<file path="src/rtl/riscv_pkg.sv">
// Shared fetch-stage types and defaults: FSM state enum, reset PC, ROM address width, PC step.
package riscv_pkg;

  typedef enum logic [1:0] {
    StBoot   = 2'd0,
    StRun    = 2'd1,
    StHalted = 2'd2,
    StFault  = 2'd3
  } fetch_state_e;

  localparam logic [31:0] RESET_PC_DEFAULT = 32'h0000_0000;
  localparam int unsigned IM_AW_DEFAULT    = 5;
  localparam int unsigned PC_STEP          = 4;

endpackage

</file>
<file path="src/rtl/pc_fetch_if.sv">
// Fetch-stage bus: ROM port, redirect/control inputs and the decode-facing fetch register.
interface pc_fetch_if #(
  parameter int unsigned N     = 32,
  parameter int unsigned IM_AW = 5
);
  logic [IM_AW-1:0] addressIM;
  logic [N-1:0]     inst;
  logic             branch_taken;
  logic [N-1:0]     branch_target;
  logic             stall;
  logic             halt_req;
  logic             fetch_ready;
  logic             fetch_valid;
  logic [N-1:0]     fetch_inst;
  logic [N-1:0]     fetch_pc;
  logic [N-1:0]     pc;
  logic             misalign_fault;
  logic             halted;

  modport master (
    output addressIM, fetch_valid, fetch_inst, fetch_pc, pc, misalign_fault, halted,
    input  inst, branch_taken, branch_target, stall, halt_req, fetch_ready
  );

  modport slave (
    input  addressIM, fetch_valid, fetch_inst, fetch_pc, pc, misalign_fault, halted,
    output inst, branch_taken, branch_target, stall, halt_req, fetch_ready
  );
endinterface

</file>
<file path="src/rtl/pc_fetch_pc_next.sv">
// Next-PC selection: hold / pc+4 / redirect target, priority halt > branch > stall > advance.
// With FETCH_MISALIGN_TRAP_EN the raw target is loaded; otherwise the low two bits are cleared.
module pc_next import riscv_pkg::*; #(
  parameter int unsigned N = 32
) (
  input  logic         i_run,
  input  logic         i_halt,
  input  logic         i_branch,
  input  logic         i_advance,
  input  logic [N-1:0] i_pc,
  input  logic [N-1:0] i_target,
  output logic [N-1:0] o_pc_next
);

  logic [N-1:0] w_target;

`ifdef FETCH_MISALIGN_TRAP_EN
  assign w_target = i_target;
`else
  assign w_target = i_target & {{(N-2){1'b1}}, 2'b00};
`endif

  always_comb begin
    o_pc_next = i_pc;
    if (i_run && !i_halt) begin
      if (i_branch) begin
        o_pc_next = w_target;
      end else if (i_advance) begin
        o_pc_next = i_pc + N'(PC_STEP);
      end
    end
  end

endmodule

</file>
<file path="src/rtl/pc_fetch.sv">
// Fetch stage: PC register, ROM addressing, fetch register with valid/ready to decode.
// Optional misaligned-redirect trap enabled by FETCH_MISALIGN_TRAP_EN.
module pc_fetch import riscv_pkg::*; #(
  parameter int unsigned  N        = 32,
  parameter logic [N-1:0] RESET_PC = N'(RESET_PC_DEFAULT),
  parameter int unsigned  IM_AW    = IM_AW_DEFAULT
) (
  input logic        clk,
  input logic        rst_n,
  pc_fetch_if.master bus
);

  fetch_state_e r_state, w_state_d;
  logic [N-1:0] r_pc, w_pc_d;
  logic         r_valid, w_valid_d;
  logic [N-1:0] r_inst, w_inst_d;
  logic [N-1:0] r_fpc, w_fpc_d;
  logic         w_run;
  logic         w_advance;

  assign w_run     = (r_state == StRun);
  // Stall dominates consume: a stalled, accepted entry stays valid.
  assign w_advance = !bus.stall && (!r_valid || bus.fetch_ready);

  pc_next #(.N(N)) u_pc_next (
    .i_run     (w_run),
    .i_halt    (bus.halt_req),
    .i_branch  (bus.branch_taken),
    .i_advance (w_advance),
    .i_pc      (r_pc),
    .i_target  (bus.branch_target),
    .o_pc_next (w_pc_d)
  );

`ifdef FETCH_MISALIGN_TRAP_EN
  logic r_fault, w_fault_d;
`endif

  always_comb begin
    w_state_d = r_state;
    w_valid_d = r_valid;
    w_inst_d  = r_inst;
    w_fpc_d   = r_fpc;
`ifdef FETCH_MISALIGN_TRAP_EN
    w_fault_d = r_fault;
`endif
    unique case (r_state)
      StBoot: w_state_d = StRun;
      StRun: begin
        if (bus.halt_req) begin
          w_valid_d = 1'b0;
          w_state_d = StHalted;
        end else if (bus.branch_taken) begin
          w_valid_d = 1'b0;
`ifdef FETCH_MISALIGN_TRAP_EN
          if (bus.branch_target[1:0] != 2'b00) begin
            w_state_d = StFault;
            w_fault_d = 1'b1;
          end
`endif
        end else if (w_advance) begin
          w_inst_d  = bus.inst;
          w_fpc_d   = r_pc;
          w_valid_d = 1'b1;
        end
      end
      StHalted, StFault: w_valid_d = 1'b0;
      default: w_state_d = StBoot;
    endcase
  end

  always_ff @(posedge clk or negedge rst_n) begin
    if (!rst_n) begin
      r_state <= StBoot;
      r_pc    <= RESET_PC;
      r_valid <= 1'b0;
      r_inst  <= '0;
      r_fpc   <= '0;
    end else begin
      r_state <= w_state_d;
      r_pc    <= w_pc_d;
      r_valid <= w_valid_d;
      r_inst  <= w_inst_d;
      r_fpc   <= w_fpc_d;
    end
  end

`ifdef FETCH_MISALIGN_TRAP_EN
  always_ff @(posedge clk or negedge rst_n) begin
    if (!rst_n) r_fault <= 1'b0;
    else        r_fault <= w_fault_d;
  end
  assign bus.misalign_fault = r_fault;
`else
  assign bus.misalign_fault = 1'b0;
`endif

  assign bus.addressIM   = r_pc[IM_AW+1:2];
  assign bus.pc          = r_pc;
  assign bus.fetch_valid = r_valid;
  assign bus.fetch_inst  = r_inst;
  assign bus.fetch_pc    = r_fpc;
  assign bus.halted      = (r_state == StHalted);

endmodule

</file>
<file path="src/flat_wrapper.sv">
// flat-port wrapper written by rule: the top's interface ports become plain ports
module pc_fetch_flat import riscv_pkg::*;
#(
  parameter int unsigned  N        = 32,
  parameter logic [N-1:0] RESET_PC = N'(RESET_PC_DEFAULT),
  parameter int unsigned  IM_AW    = IM_AW_DEFAULT
)
  (clk, rst_n, bus_addressIM, bus_fetch_valid, bus_fetch_inst, bus_fetch_pc, bus_pc, bus_misalign_fault, bus_halted, bus_inst, bus_branch_taken, bus_branch_target, bus_stall, bus_halt_req, bus_fetch_ready);
  pc_fetch_if #(.N(N), .IM_AW(IM_AW)) bus_i ();
  input logic clk;
  input logic rst_n;
  output wire logic [$bits(bus_i.addressIM)-1:0] bus_addressIM;
  output wire logic [$bits(bus_i.fetch_valid)-1:0] bus_fetch_valid;
  output wire logic [$bits(bus_i.fetch_inst)-1:0] bus_fetch_inst;
  output wire logic [$bits(bus_i.fetch_pc)-1:0] bus_fetch_pc;
  output wire logic [$bits(bus_i.pc)-1:0] bus_pc;
  output wire logic [$bits(bus_i.misalign_fault)-1:0] bus_misalign_fault;
  output wire logic [$bits(bus_i.halted)-1:0] bus_halted;
  input wire logic [$bits(bus_i.inst)-1:0] bus_inst;
  input wire logic [$bits(bus_i.branch_taken)-1:0] bus_branch_taken;
  input wire logic [$bits(bus_i.branch_target)-1:0] bus_branch_target;
  input wire logic [$bits(bus_i.stall)-1:0] bus_stall;
  input wire logic [$bits(bus_i.halt_req)-1:0] bus_halt_req;
  input wire logic [$bits(bus_i.fetch_ready)-1:0] bus_fetch_ready;
  assign bus_addressIM = bus_i.addressIM;
  assign bus_fetch_valid = bus_i.fetch_valid;
  assign bus_fetch_inst = bus_i.fetch_inst;
  assign bus_fetch_pc = bus_i.fetch_pc;
  assign bus_pc = bus_i.pc;
  assign bus_misalign_fault = bus_i.misalign_fault;
  assign bus_halted = bus_i.halted;
  assign bus_i.inst = bus_inst;
  assign bus_i.branch_taken = bus_branch_taken;
  assign bus_i.branch_target = bus_branch_target;
  assign bus_i.stall = bus_stall;
  assign bus_i.halt_req = bus_halt_req;
  assign bus_i.fetch_ready = bus_fetch_ready;
  pc_fetch #(.N(N), .RESET_PC(RESET_PC), .IM_AW(IM_AW)) u_core (.clk(clk), .rst_n(rst_n), .bus(bus_i));
endmodule
</file>
<file path="config.mk">
export PLATFORM = ihp-sg13g2
export DESIGN_NAME = pc_fetch_flat
export DESIGN_NICKNAME = d
export VERILOG_FILES = /design/src/rtl/riscv_pkg.sv /design/src/rtl/pc_fetch_if.sv /design/src/rtl/pc_fetch_pc_next.sv /design/src/rtl/pc_fetch.sv /design/src/flat_wrapper.sv
export SDC_FILE = /design/constraint.sdc
export NUM_CORES = 1
export LEC_CHECK = 0
export ABC_AREA = 1
export BUFFER_PORTS_ARGS = -buffer_cell sg13g2_buf_2
export CAP_MARGIN = 20
export CORE_MARGIN = 18
export CORE_UTILIZATION = 50
export DETAILED_ROUTE_END_ITERATION = 6
export HOLD_SLACK_MARGIN = 0.15
export PLACE_DENSITY = 0.77
export SYNTH_ARGS = -nofsm -noshare
export SYNTH_HDL_FRONTEND = slang
export SYNTH_HIERARCHICAL = 1
export SYNTH_SLANG_ARGS = --single-unit
</file>
<file path="constraint.sdc">
create_clock -name clk -period 3.4 [get_ports clk]
set_input_delay 0.34 -clock clk [delete_from_list [all_inputs] [get_ports clk]]
set_output_delay 0.34 -clock clk [all_outputs]
set_load 0.005 [all_outputs]
</file>
## Yosys cells after proc, flatten, opt, wreduce, memory -nomap -nowiden

Cells that the tools add are included.

| word-level totals | value |
|---|---|
| bits in registers | 99 |
| latch bits | 0 |
| bits in writable memories | 0 |
| memory bits (read-only) | 0 |
| input port bits | 70 |
| output and inout port bits | 104 |
| memories kept | 0 |

| cells by class | value |
|---|---|
| add/sub/neg operators | 1 |
| multiply operators | 0 |
| div/mod/pow operators | 0 |
| order comparisons | 0 |
| equal/unequal tests | 5 |
| shift operators | 0 |
| muxes and demuxes | 8 |
| bitwise operators | 2 |
| reduce and logical (&&, ||, !) cells | 15 |

Operators by type and width:

| cell | number |
|---|---|
| two-way mux 32 bit | 2 |
| adder 32 x 3 -> 32 bit (second input constant) | 1 |
| AND reduction 2 bit | 3 |
| nonzero test 2 bit | 3 |
| equality test 2 bit (second input constant) | 2 |
| != test 4 x 3 -> 1 bit (second input constant) | 1 |
| one-hot mux 2 bit (2 select lines) | 1 |
| AND reduction 4 bit | 1 |
| zero test 1 bit | 3 |
| two-way mux 1 bit | 3 |
| equality test 2 x 1 -> 1 bit (second input constant) | 1 |
| logical AND 1 bit | 2 |
| zero test 2 bit | 1 |
| two-way mux 2 bit | 1 |
| != test 2 bit (second input constant) | 1 |
| inverter 1 bit | 2 |
| one-hot mux 1 bit (2 select lines) | 1 |
| OR reduction 2 bit | 1 |
| logical OR 1 bit | 1 |

## Depth between registers and ports, before layout

Gate-level depths: netlist of the first run.

| depth | value |
|---|---|
| word-level depth | 7 |
| mapped depth | 15 |
| mapped depth without buffers | 14 |

## Hierarchy

The synthesis of the first run kept the hierarchy.

By module, submodules not included:

| module | instances | cells each | area an instance (µm²) | sequential area each (µm²) |
|---|---|---|---|---|
| pc_fetch | 1 | 339 | 7203.2 | 4849.9 |
| pc_next | 1 | 173 | 1548.6 | 0.0 |

## Least setup slack after synthesis of the first run

OpenSTA, ideal clock, no wires.

| timing | value |
|---|---|
| kind | input-to-reg |
| from | in bus_fetch_ready |
| to | reg u_core.r_pc[31], in the netlist u_core/bus.pc[31] |
| library setup time | 119 ps |
| data arrival time | 2022 ps |
| path slack | 1259 ps |
| cell stages on the path | 15 |
| path buffers | 1 |
| cell sequence | inv_1 > nand2_1 > nand2_1 > inv_2 > buf_1 > nand2_2 > nor3_2 > nand4_1 > nor3_2 > nand4_1 > nor3_2 > nand3_1 > nand2b_1 > nand3_1 > nand2_1 |

| on the way | value |
|---|---|
| cells in the longest elaborated chain, start to end | 4 |

RTL lines:

| element | line | source |
|---|---|---|
| start, declared | flat_wrapper.sv:24 | `input wire logic [$bits(bus_i.fetch_ready)-1:0] bus_fetch_ready;` |
| logical OR 1 bit | pc_fetch.sv:23 | `assign w_advance = !bus.stall && (!r_valid \|\| bus.fetch_ready);` |
| logical AND 1 bit | pc_fetch.sv:23 |  |
| via u_core.w_advance | pc_fetch.sv:19 | `logic w_advance;` |
| nonzero test 2 bit (no source line) | - |  |
| AND reduction 2 bit (no source line) | - |  |
| end signal, assigned | pc_fetch.sv:81 | `r_pc <= w_pc_d;` |
| end, declared | pc_fetch.sv:14 | `logic [N-1:0] r_pc, w_pc_d;` |

The timed path passes the listed nets, and every way through them passes these cells.
A chain may end at the register's enable or synchronous reset.

## Worst setup path after layout of the first run

| timing | value |
|---|---|
| from | reg u_core.r_valid, in the netlist u_core/bus.fetch_valid |
| to | reg u_core.r_pc[31], in the netlist u_core/bus.pc[31] |

| on the way | value |
|---|---|
| cells in the longest elaborated chain, start to end | 5 |

RTL lines:

| element | line | source |
|---|---|---|
| start, declared | pc_fetch.sv:15 | `logic r_valid, w_valid_d;` |
| start signal, assigned | pc_fetch.sv:82 | `r_valid <= w_valid_d;` |
| zero test 1 bit | pc_fetch.sv:23 |  |
| logical OR 1 bit | pc_fetch.sv:23 |  |
| logical AND 1 bit | pc_fetch.sv:23 |  |
| nonzero test 2 bit (no source line) | - |  |
| AND reduction 2 bit (no source line) | - |  |

No other way between the ends.

==> results of run 1 <==
Yosys cell counts, drive strengths merged:
master  count
nand2     160
dfrbpq     99
nand3      71
buf        33
inv        27
a22oi      23
o21ai      22
nor2       20
a21oi      13
nor3       11
nand2b      9
nor2b       6
xnor2       6
a221oi      5
nand4       3
and2        1
and3        1
tielo       1
xor2        1
per-stage QoR:
stage / total power [mW] / util, % / instance area [sq um] / setup slack [ns]
after floorplan: 1.87 / - / 8750 / 1.26
final: 2.68 / 63.4 / 10800 / 1.13
after detailed placement: 2.03 / 59.7 / 10100 / 0.934
after global placement: 2.02 / 59.7 / 10100 / 1.05
after global routing: 2.78 / 63.4 / 10800 / 0.853
after CTS: 2.69 / 62.5 / 10600 / 1.14
sequential cells by signal, indices dropped and copies added (netlist names):
signal	flops
u_core/bus.fetch_inst	32
u_core/bus.fetch_pc	32
u_core/bus.fetch_valid	1
u_core/bus.pc	32
u_core/r_state	2
worst max-delay path by stage:
stage,endpoint
after global placement,u_core/bus.pc[31]
after floorplan,u_core/bus.pc[31]
after detailed placement,u_core/bus.pc[31]
after global routing,u_core/bus.pc[31]
final,u_core/bus.pc[31]
after CTS,u_core/bus.pc[31]
power groups by stage:
stage	clock, mW	sequential, mW	combinational, mW
2_1_floorplan	0	1.78	0.0901
3_5_place_dp	0	1.79	0.240
3_3_place_gp	0	1.79	0.233
4_1_cts	0.674	1.78	0.242
5_1_grt	0.721	1.79	0.272
6_report	0.659	1.78	0.246
layout by cell type, fill, tap and decap left out, drive strengths merged:
cell / count
buf: 240
nand2: 160
dfrbpq: 99
nand3: 71
inv: 40
a22oi: 23
o21ai: 22
nor2: 20
a21oi: 13
nor3: 11
dlygate4sd3: 10
nand2b: 9
xnor2: 6
nor2b: 6
a221oi: 5
nand4: 3
tielo: 1
xor2: 1
and2: 1
and3: 1
logic make-up (layout without fill, tap and decap cells):
kind of cell / Yosys count / after routing / synth area share (%)
buffers and inverters: 60 / 290 / 7.94
XOR/XNOR: 7 / 7 / 1.16
flip-flops: 99 / 99 / 55.4
AND/OR/NAND/NOR: 282 / 282 / 28.1
AO/OA/AOI/OAI: 63 / 63 / 7.31
other: 1 / 1 / 0.0829
routing by layer:
layer	vias up	global-route usage, %	routed length [um]
Metal3	107	12.7	7720
Metal4	0	0.322	605
Metal1	2218	-	-
Metal5	-	0	0
Metal2	2032	26.2	11700
worst min-delay path: stages:
cell and delay (ns):
buf_2 0.06, nand2_1 0.04, o21ai_1 0.04
area by class of cell:
cell class | count | share of cell area, %
Clock buffer | 17 | 3.64
Clock inverter | 13 | 0.658
Inverter | 27 | 1.40
Multi-Input combinational cell | 352 | 29.7
Sequential cell | 99 | 45.1
Tie cell | 1 | 0.0674
Timing Repair Buffer | 233 | 19.4
==> results.yml, run 1 <==
synth:
  yosysWarnings: 5
  synthTopCellsByArea: "dfrbpq_1 55%, nand2_1 9.0%, nand3_1 7.4%, nand2_2 6.5%, a22oi_1 2.9%"
  yosysUniqueCellTypes: 28
  synth_top_area_share_pct: 55.4
  syn-num-nets: 582
  syn_area_per_cell_sq_um: 17.1
  synth.largest_area_cell: "dfrbpq_1"
  ys_seq_elements: 99
  synth_seq_area_share_pct: 55.4
  synth_cells: 512
  syn_area_sq_mm: 0.00875
timing:
  max_freq_ghz: 0.440
  worstMarginPinSlew_ns: 0.319
  slew_violations: 0
  slew_headroom_pct: 87.3
  rsz0062_at_grt: "false"
  fin_crit_ns: 2.27
  setup-violations-final: 0
  min_period_over_period_pct: 66.8
  holdWs_ns: 0.179
  drv_fanout: 1
  tns_ns: 0
  finClkSkew_ns: 0.00595
  finalHoldViolations: 0
drt:
  post-route-drc-count: 0
  wl_per_cell_um: 26.9
  finalWirelength_um: 20000
  dr.pass1.iters: 4
  vias: 4357
  drt_iter0_drc: 208
  antenna_left: 0
  viasPerCell: 5.87
cts:
  clockBufferDepth: 2
  insertion_delay_ns: 0.34
  cts_resized: 0
  numClockSinks: 99
  cts_hold_buffers: 0
  cts_tree: "done"
  postCtsSetupBuffers: 0
  root_buffer: "buf_4"
  cts_buffers: 17
  cts_max_level: 4
  clk_pin_slew_ns: 0.04
floorplanning:
  die_x_um: 168
  die_h_um: 168
  rows: 34
  die-area_sq_mm: 0.0283
  taps: 0
  io_pins: 174
  initial_core_util_pct: 51.6
  core_sq_mm: 0.0170
power_and_ir_drop:
  vdd_drop_max_v: 0.00351
  comb_power_share_pct: 9.2
  power_density_mw_per_mm2: 249
  switching_share_pct: 17.8
  intPower_mw: 2.20
  leakagePower_nw: 453
  switching_power_mw: 0.478
  pwr-share-clk_pct: 24.6
  pwr-share-seq_pct: 66.2
grt:
  grt_pass1_vias: 4301
  grt_pass1_wl_um: 30100
  antenna_found_initial: 0
  grt_usage_pct: 9.38
  overflow: 0
  grt_start_max_net_pins: 17
min_path:
  hold_class: "input pin to register"
  min_to: "u_core/bus.pc[12]"
  min-delay-start: "bus_branch_target[12]"
  min_path_cells: 3
setup_path:
  arrival_ns: 2.49
  crit-reg2reg-launch: "u_core/bus.fetch_valid"
  crit_family: "simple AND/OR/NAND/NOR gates"
  slowest_delay_ns: 0.32
  path_depth: 13
  cp_data_required_time_ns: 3.62
  cp_max_fo: 8
  setup.worst_path.class: "register to register"
  reg2reg_slack_ns: 1.13
  critPathLaunch: "u_core/bus.fetch_valid"
  r2r-end: "u_core/bus.pc[31]"
  rr_worst_depth: 13
  crit_buf_inv: 1
  endpoint_kind: "register"
  crit_chain: "nand2_1 -> nand2_1 -> inv_2 -> nand2_2 -> nor3_2 -> nand4_1 -> nor3_2 -> nand4_1 -> nor3_2 -> nand3_1 -> nand2b_1 -> nand3_1 -> nand2_1"
  cp_slowest_cell: "nand4_1"
  cp-start-kind: "register"
status:
  outcome: "finished with violations"
  violations: "fanout limit"
layout:
  multi_input_comb_area_sq_mm: 0.00320
  area_growth_pct: 22.9
  layout.nets: 801
  final_cells: 742
  n_fill_cell: 873
  drive_gt1_share_pct: 33.2
  antenna_cells: 0
  seqCellArea_sq_mm: 0.00485
placed_design:
  hpwl_um: 15900
  dp_cells: 702
  gp_congestion: 0.540
  numPortBuffers: 170
flow_run:
  maxCapViolCount: 0
Power figures use the tool's default switching activity.
==> run 2, diff against run 1 <==
clock period = 2.4 ns   (was 3.4 ns; I/O delays follow)
==> run 2 against run 1 <==
  * The flow still finishes with violations (fanout limit)
  * Combinational power up 66%
  * Setup slack got worse by 0.86 ns
  * First-iteration DRC count increased by 25%
  * Fmax up 6.7%
  * Register-to-register slack got worse by 0.86 ns
  * Via count is 8.1% higher
  * Hold slack better by 0.0060 ns
  * Critical path depth increased by 1
  * Non-clock buffer count up 59
  * Sequential power is 42% higher
  * Die area stayed put
  * Wire length grew 7.9%
  * Highest routed layer unchanged
==> results.yml, run 2 (synthesis results as in run 1) <==
cts:
  cts_buffers: 17
  root_buffer: "buf_4"
  cts_resized: 0
  numClockSinks: 99
  clk_pin_slew_ns: 0.04
  insertion_delay_ns: 0.33
  cts_max_level: 4
  cts_tree: "done"
  clockBufferDepth: 2
power_and_ir_drop:
  power_density_mw_per_mm2: 332
  pwr-share-seq_pct: 65.0
  switching_share_pct: 18.2
  vdd_drop_max_v: 0.0187
  switching_power_mw: 0.707
  pwr-share-clk_pct: 24.4
  leakagePower_nw: 420
  comb_power_share_pct: 10.6
  intPower_mw: 3.17
setup_path:
  crit-reg2reg-launch: "u_core/bus.fetch_valid"
  setup.worst_path.class: "register to register"
  reg2reg_slack_ns: 0.27
  cp_max_fo: 8
  endpoint_kind: "register"
  arrival_ns: 2.34
  rr_worst_depth: 14
  critPathLaunch: "u_core/bus.fetch_valid"
  cp-endpoint: "u_core/bus.pc[31]"
  cp_data_required_time_ns: 2.62
  r2r-end: "u_core/bus.pc[31]"
  cp-start-kind: "register"
drt:
  post-route-drc-count: 0
  wl_per_cell_um: 26.9
  dr.pass1.iters: 4
  drt_iter0_drc: 261
  antenna_left: 0
  viasPerCell: 5.88
  vias: 4711
  finalWirelength_um: 21600
timing:
  max_freq_ghz: 0.470
  drv_fanout: 1
  fin_crit_ns: 2.13
  slew_violations: 0
  finClkSkew_ns: 0.00478
  slew_headroom_pct: 88.0
  setup-violations-final: 0
  finalHoldViolations: 0
  holdWs_ns: 0.185
  min_period_over_period_pct: 88.7
  tns_ns: 0
  setup_ws_ns: 0.272
  rsz0062_at_grt: "false"
  worstMarginPinSlew_ns: 0.301
grt:
  use_metal3_pct: 13.5
  grt_pass1_wl_um: 32800
  grt_usage_pct: 10.2
  antenna_found_initial: 0
  grt.busiest_layer: "Metal2"
  metal2_usage_pct: 29.0
  grt_start_max_net_pins: 17
  grt_pass1_vias: 4631
  overflow: 0
  grt_use_metal4_pct: 0.322
layout:
  seqCellArea_sq_mm: 0.00485
  area_growth_pct: 33.5
  antenna_cells: 0
  drive_gt1_share_pct: 31.0
  multi_input_comb_area_sq_mm: 0.00320
  mostFrequentLayoutCells: "172 x buf_2, 108 x nand2_1, 99 x dfrbpq_1, 71 x nand3_1, 64 x dlygate4sd3_1"
  n_fill_cell: 786
  final_common_cell: "buf_2"
  layout.nets: 860
  design_area_sq_mm: 0.0117
floorplanning:
  die_h_um: 168
  taps: 0
  core_sq_mm: 0.0170
  die-area_sq_mm: 0.0283
  initial_core_util_pct: 51.6
  die_x_um: 168
  rows: 34
  io_pins: 174
flow_run:
  maxCapViolCount: 0
placed_design:
  post_dp_cell_area_sq_mm: 0.0102
  gp_congestion: 0.543
  hpwl_um: 16100
  dpl_worst_slack_ns: 0.0212
  numPortBuffers: 170
min_path:
  hold_class: "input pin to register"
status:
  outcome: "finished with violations"
  violations: "fanout limit"
run 2: how the worst min path moves through the flow:
stage,startpoint,endpoint,cells past startpoint
2_1_floorplan,u_core/bus.fetch_pc[2],u_core/bus.fetch_pc[2],2
3_3_place_gp,u_core/bus.fetch_pc[22],u_core/bus.fetch_pc[22],2
3_5_place_dp,u_core/bus.fetch_inst[2],u_core/bus.fetch_inst[2],2
4_1_cts,bus_branch_taken,u_core/bus.pc[5],3
5_1_grt,bus_branch_taken,u_core/bus.pc[5],3
6_report,bus_branch_taken,u_core/bus.pc[5],3
run 2: final cells by class:
class	instances	share of cell area, %
Clock inverter	13	0.606
Clock buffer	17	3.35
Timing Repair Buffer	292	25.8
Sequential cell	99	41.5
Multi-Input combinational cell	352	27.4
Tie cell	1	0.0621
Inverter	27	1.29
run 2: power by group through the flow:
| stage | Clock (mW) | Sequential, mW | Combinational [mW] |
|---|---|---|---|
| global route | 1.03 | 2.53 | 0.448 |
| CTS | 0.967 | 2.52 | 0.410 |
| floorplan | 0 | 2.52 | 0.128 |
| finish | 0.946 | 2.52 | 0.409 |
| global placement | 0 | 2.53 | 0.334 |
| detailed placement | 0 | 2.54 | 0.343 |
run 2: through the flow:
stage | utilization, % | cells | total power, mW
after floorplan | - | 512 | 2.65
after global placement | 59.9 | 705 | 2.86
after detailed placement | 59.9 | 705 | 2.88
after CTS | 68.8 | 799 | 3.89
after global routing | 68.9 | 801 | 4.01
final | 68.9 | 801 | 3.87
run 2: repair_timing:
item | 4_1_cts | 5_1_grt
endpoints found under the setup margin | 0 | 5
hold buffers | 64 | 0
setup buffers | 0 | 2
hold endpoints to repair | 66 | 0
run 2: worst max-delay path: stages, from the launching register on:
cell      delay, ns
dfrbpq_1       0.19
nand2_1        0.05
nand2_1        0.10
inv_2          0.12
nand2_2        0.10
nor3_2         0.14
nand4_1        0.13
buf_2          0.11
nor3_2         0.14
nand4_1        0.30
nor3_2         0.27
nand3_1        0.17
nand2b_1       0.08
nand3_1        0.08
nand2_1        0.04
run 2: layer usage:
metal / share of wire (%) / vias up / routed length [um]
Metal5: 0 / - / 0
Metal4: 5.8 / 0 / 1260
Metal3: 38 / 186 / 8120
Metal2: 57 / 2180 / 12200
Metal1: - / 2345 / -
==> run 3, diff against run 2 <==
BUFFER_PORTS_ARGS = unset   (was -buffer_cell sg13g2_buf_2)
DONT_BUFFER_PORTS = 1   (was unset)
PLACE_DENSITY = 0.66   (was 0.77)
==> run 3 against run 2 <==
  * The run still ends with fanout limit unresolved
  * First-iteration DRC count down 52%
  * Clock skew down 0.00096 ns
  * Core utilization down 9.3 points
  * Highest routed layer unchanged
  * Sequential power barely moved
  * Die area unchanged
  * Critical path depth is 1 lower
  * Sequential share of layout area up 6.5 points
  * Final cell count down 23%
  * Wire length down 12%
  * Cell area decreased by 14%
  * Fmax increased by 1.5%
  * Register-to-register slack gained 0.03 ns
==> results.yml, run 3 (synthesis results as in run 1) <==
layout:
  n_fill_cell: 903
  layout.nets: 677
  design_area_sq_mm: 0.0101
  mostFrequentLayoutCells: "108 x nand2_1, 99 x dfrbpq_1, 71 x nand3_1, 66 x dlygate4sd3_1, 52 x nand2_2"
  area_growth_pct: 15.4
  antenna_cells: 0
  drive_gt1_share_pct: 12.6
  final_common_cell: "nand2_1"
  post-route-util_pct: 59.5
floorplanning:
  taps: 0
  io_pins: 174
  initial_core_util_pct: 51.6
  die_h_um: 168
  die-area_sq_mm: 0.0283
  die_x_um: 168
  rows: 34
  core_sq_mm: 0.0170
setup_path:
  endpoint_kind: "register"
  cp_max_fo: 8
  crit_chain: "nand2_1 -> nand2_1 -> inv_2 -> nand2_2 -> nor3_2 -> nand4_1 -> nor3_2 -> nand4_1 -> nor3_2 -> nand3_1 -> nand2b_1 -> nand3_1 -> nand2_1"
  slowest_delay_ns: 0.31
  setup.worst_path.class: "register to register"
  cp_slowest_cell: "nand4_1"
  arrival_ns: 2.31
  crit_family: "simple AND/OR/NAND/NOR gates"
  crit_buf_inv: 1
  cp_data_required_time_ns: 2.61
  cp-start-kind: "register"
cts:
  postCtsSetupBuffers: 0
  cts_resized: 0
  cts_hold_buffers: 65
  clk_pin_slew_ns: 0.04
  cts_max_level: 4
  cts_buffers: 17
  clockBufferDepth: 2
  cts_tree: "done"
  insertion_delay_ns: 0.33
  root_buffer: "buf_4"
  numClockSinks: 99
drt:
  drt_iter0_drc: 126
  post-route-drc-count: 0
  antenna_left: 0
  viasPerCell: 6.22
  vias: 3841
  dr.pass1.iters: 4
  finalWirelength_um: 19000
  wl_per_cell_um: 30.7
timing:
  drv_fanout: 3
  rsz0062_at_grt: "false"
  setup_ws_ns: 0.304
  fin_crit_ns: 2.10
  finalHoldViolations: 0
  finClkSkew_ns: 0.00382
  slew_headroom_pct: 75.7
  setup-violations-final: 0
  max_freq_ghz: 0.477
  slew_violations: 0
  tns_ns: 0
  min_period_over_period_pct: 87.3
  worstMarginPinSlew_ns: 0.608
power_and_ir_drop:
  vdd_drop_max_v: 0.00459
  power_density_mw_per_mm2: 370
  leakagePower_nw: 488
grt:
  grt_start_max_net_pins: 100
  overflow: 0
  grt_usage_pct: 8.95
  grt_pass1_vias: 3982
  grt_pass1_wl_um: 28800
  antenna_found_initial: 0
placed_design:
  hpwl_um: 13700
  numPortBuffers: 0
  post_dp_cell_area_sq_mm: 0.00851
  gp_congestion: 0.530
  dpl_worst_slack_ns: 0.213
flow_run:
  maxCapViolCount: 0
status:
  outcome: "finished with violations"
  violations: "fanout limit"
min_path:
  hold_class: "input pin to register"
==> run 3: changes by cell type in the layout (fill, tap and decap cells not counted), sizes merged <==
cell,previous run,this run
dlygate4sd3,64,66
buf,245,60
==> run 3: worst reg2reg max path: stages (launching register included) <==
cell      delay [ns]
dfrbpq_1        0.20
nand2_1         0.05
nand2_1         0.07
inv_2           0.10
nand2_2         0.11
nor3_2          0.13
nand4_1         0.20
nor3_2          0.17
nand4_1         0.32
nor3_2          0.28
nand3_1         0.16
nand2b_1        0.07
nand3_1         0.08
nand2_1         0.05
==> run 3: path summary, 6_finish.rpt <==
| path | from | to | slack (ns) | cells after the start |
|---|---|---|---|---|
| max in group asynchronous | rst_n | u_core/bus.fetch_pc[21] | 1.23 | 2 |
| worst max register to register | u_core/bus.fetch_valid | u_core/bus.pc[31] | 0.30 | 13 |
| worst max-delay path | u_core/bus.fetch_valid | u_core/bus.pc[31] | 0.30 | 13 |
| worst min-delay path | bus_stall | u_core/bus.fetch_valid | 0.21 | 6 |
| min in group asynchronous | rst_n | u_core/bus.pc[28] | 0.94 | 1 |
| worst min register to register | u_core/bus.fetch_pc[18] | u_core/bus.fetch_pc[18] | 0.30 | 2 |
==> run 3: cell type report <==
type                            instances  area (sq um)  share of cell area, %
Sequential cell                        99          4850                   48.0
Timing Repair Buffer                  109          1430                   14.2
Inverter                               27           151                   1.49
Tie cell                                1          7.26                 0.0719
Clock buffer                           17           392                   3.88
Clock inverter                         13          70.8                  0.701
Multi-Input combinational cell        352          3200                   31.7
==> run 3: power by group <==
group / internal (mW) / switching [mW] / total (mW)
sequential: 2.42 / 0.127 / 2.54
clock: 0.519 / 0.430 / 0.950
combinational: 0.132 / 0.108 / 0.240
total: 3.07 / 0.666 / 3.73
==> run 3: through the flow <==
stage | hold WS [ns] | std cells | total power [mW]
after global routing | 0.201 | 618 | 3.86
after global placement | 0.295 | 521 | 2.70
after detailed placement | 0.299 | 521 | 2.71
after floorplan | 0.273 | 512 | 2.65
final | 0.208 | 618 | 3.73
after CTS | 0.0315 | 616 | 3.73
==> run 3: metal layers <==
metal / global-route usage [%] / wire, um / up-vias
Metal5: 0 / 0 / -
Metal2: 23.0 / 10500 / 1816
Metal1: - / - / 1977
Metal3: 13.9 / 8210 / 48
Metal4: 0 / 248 / 0
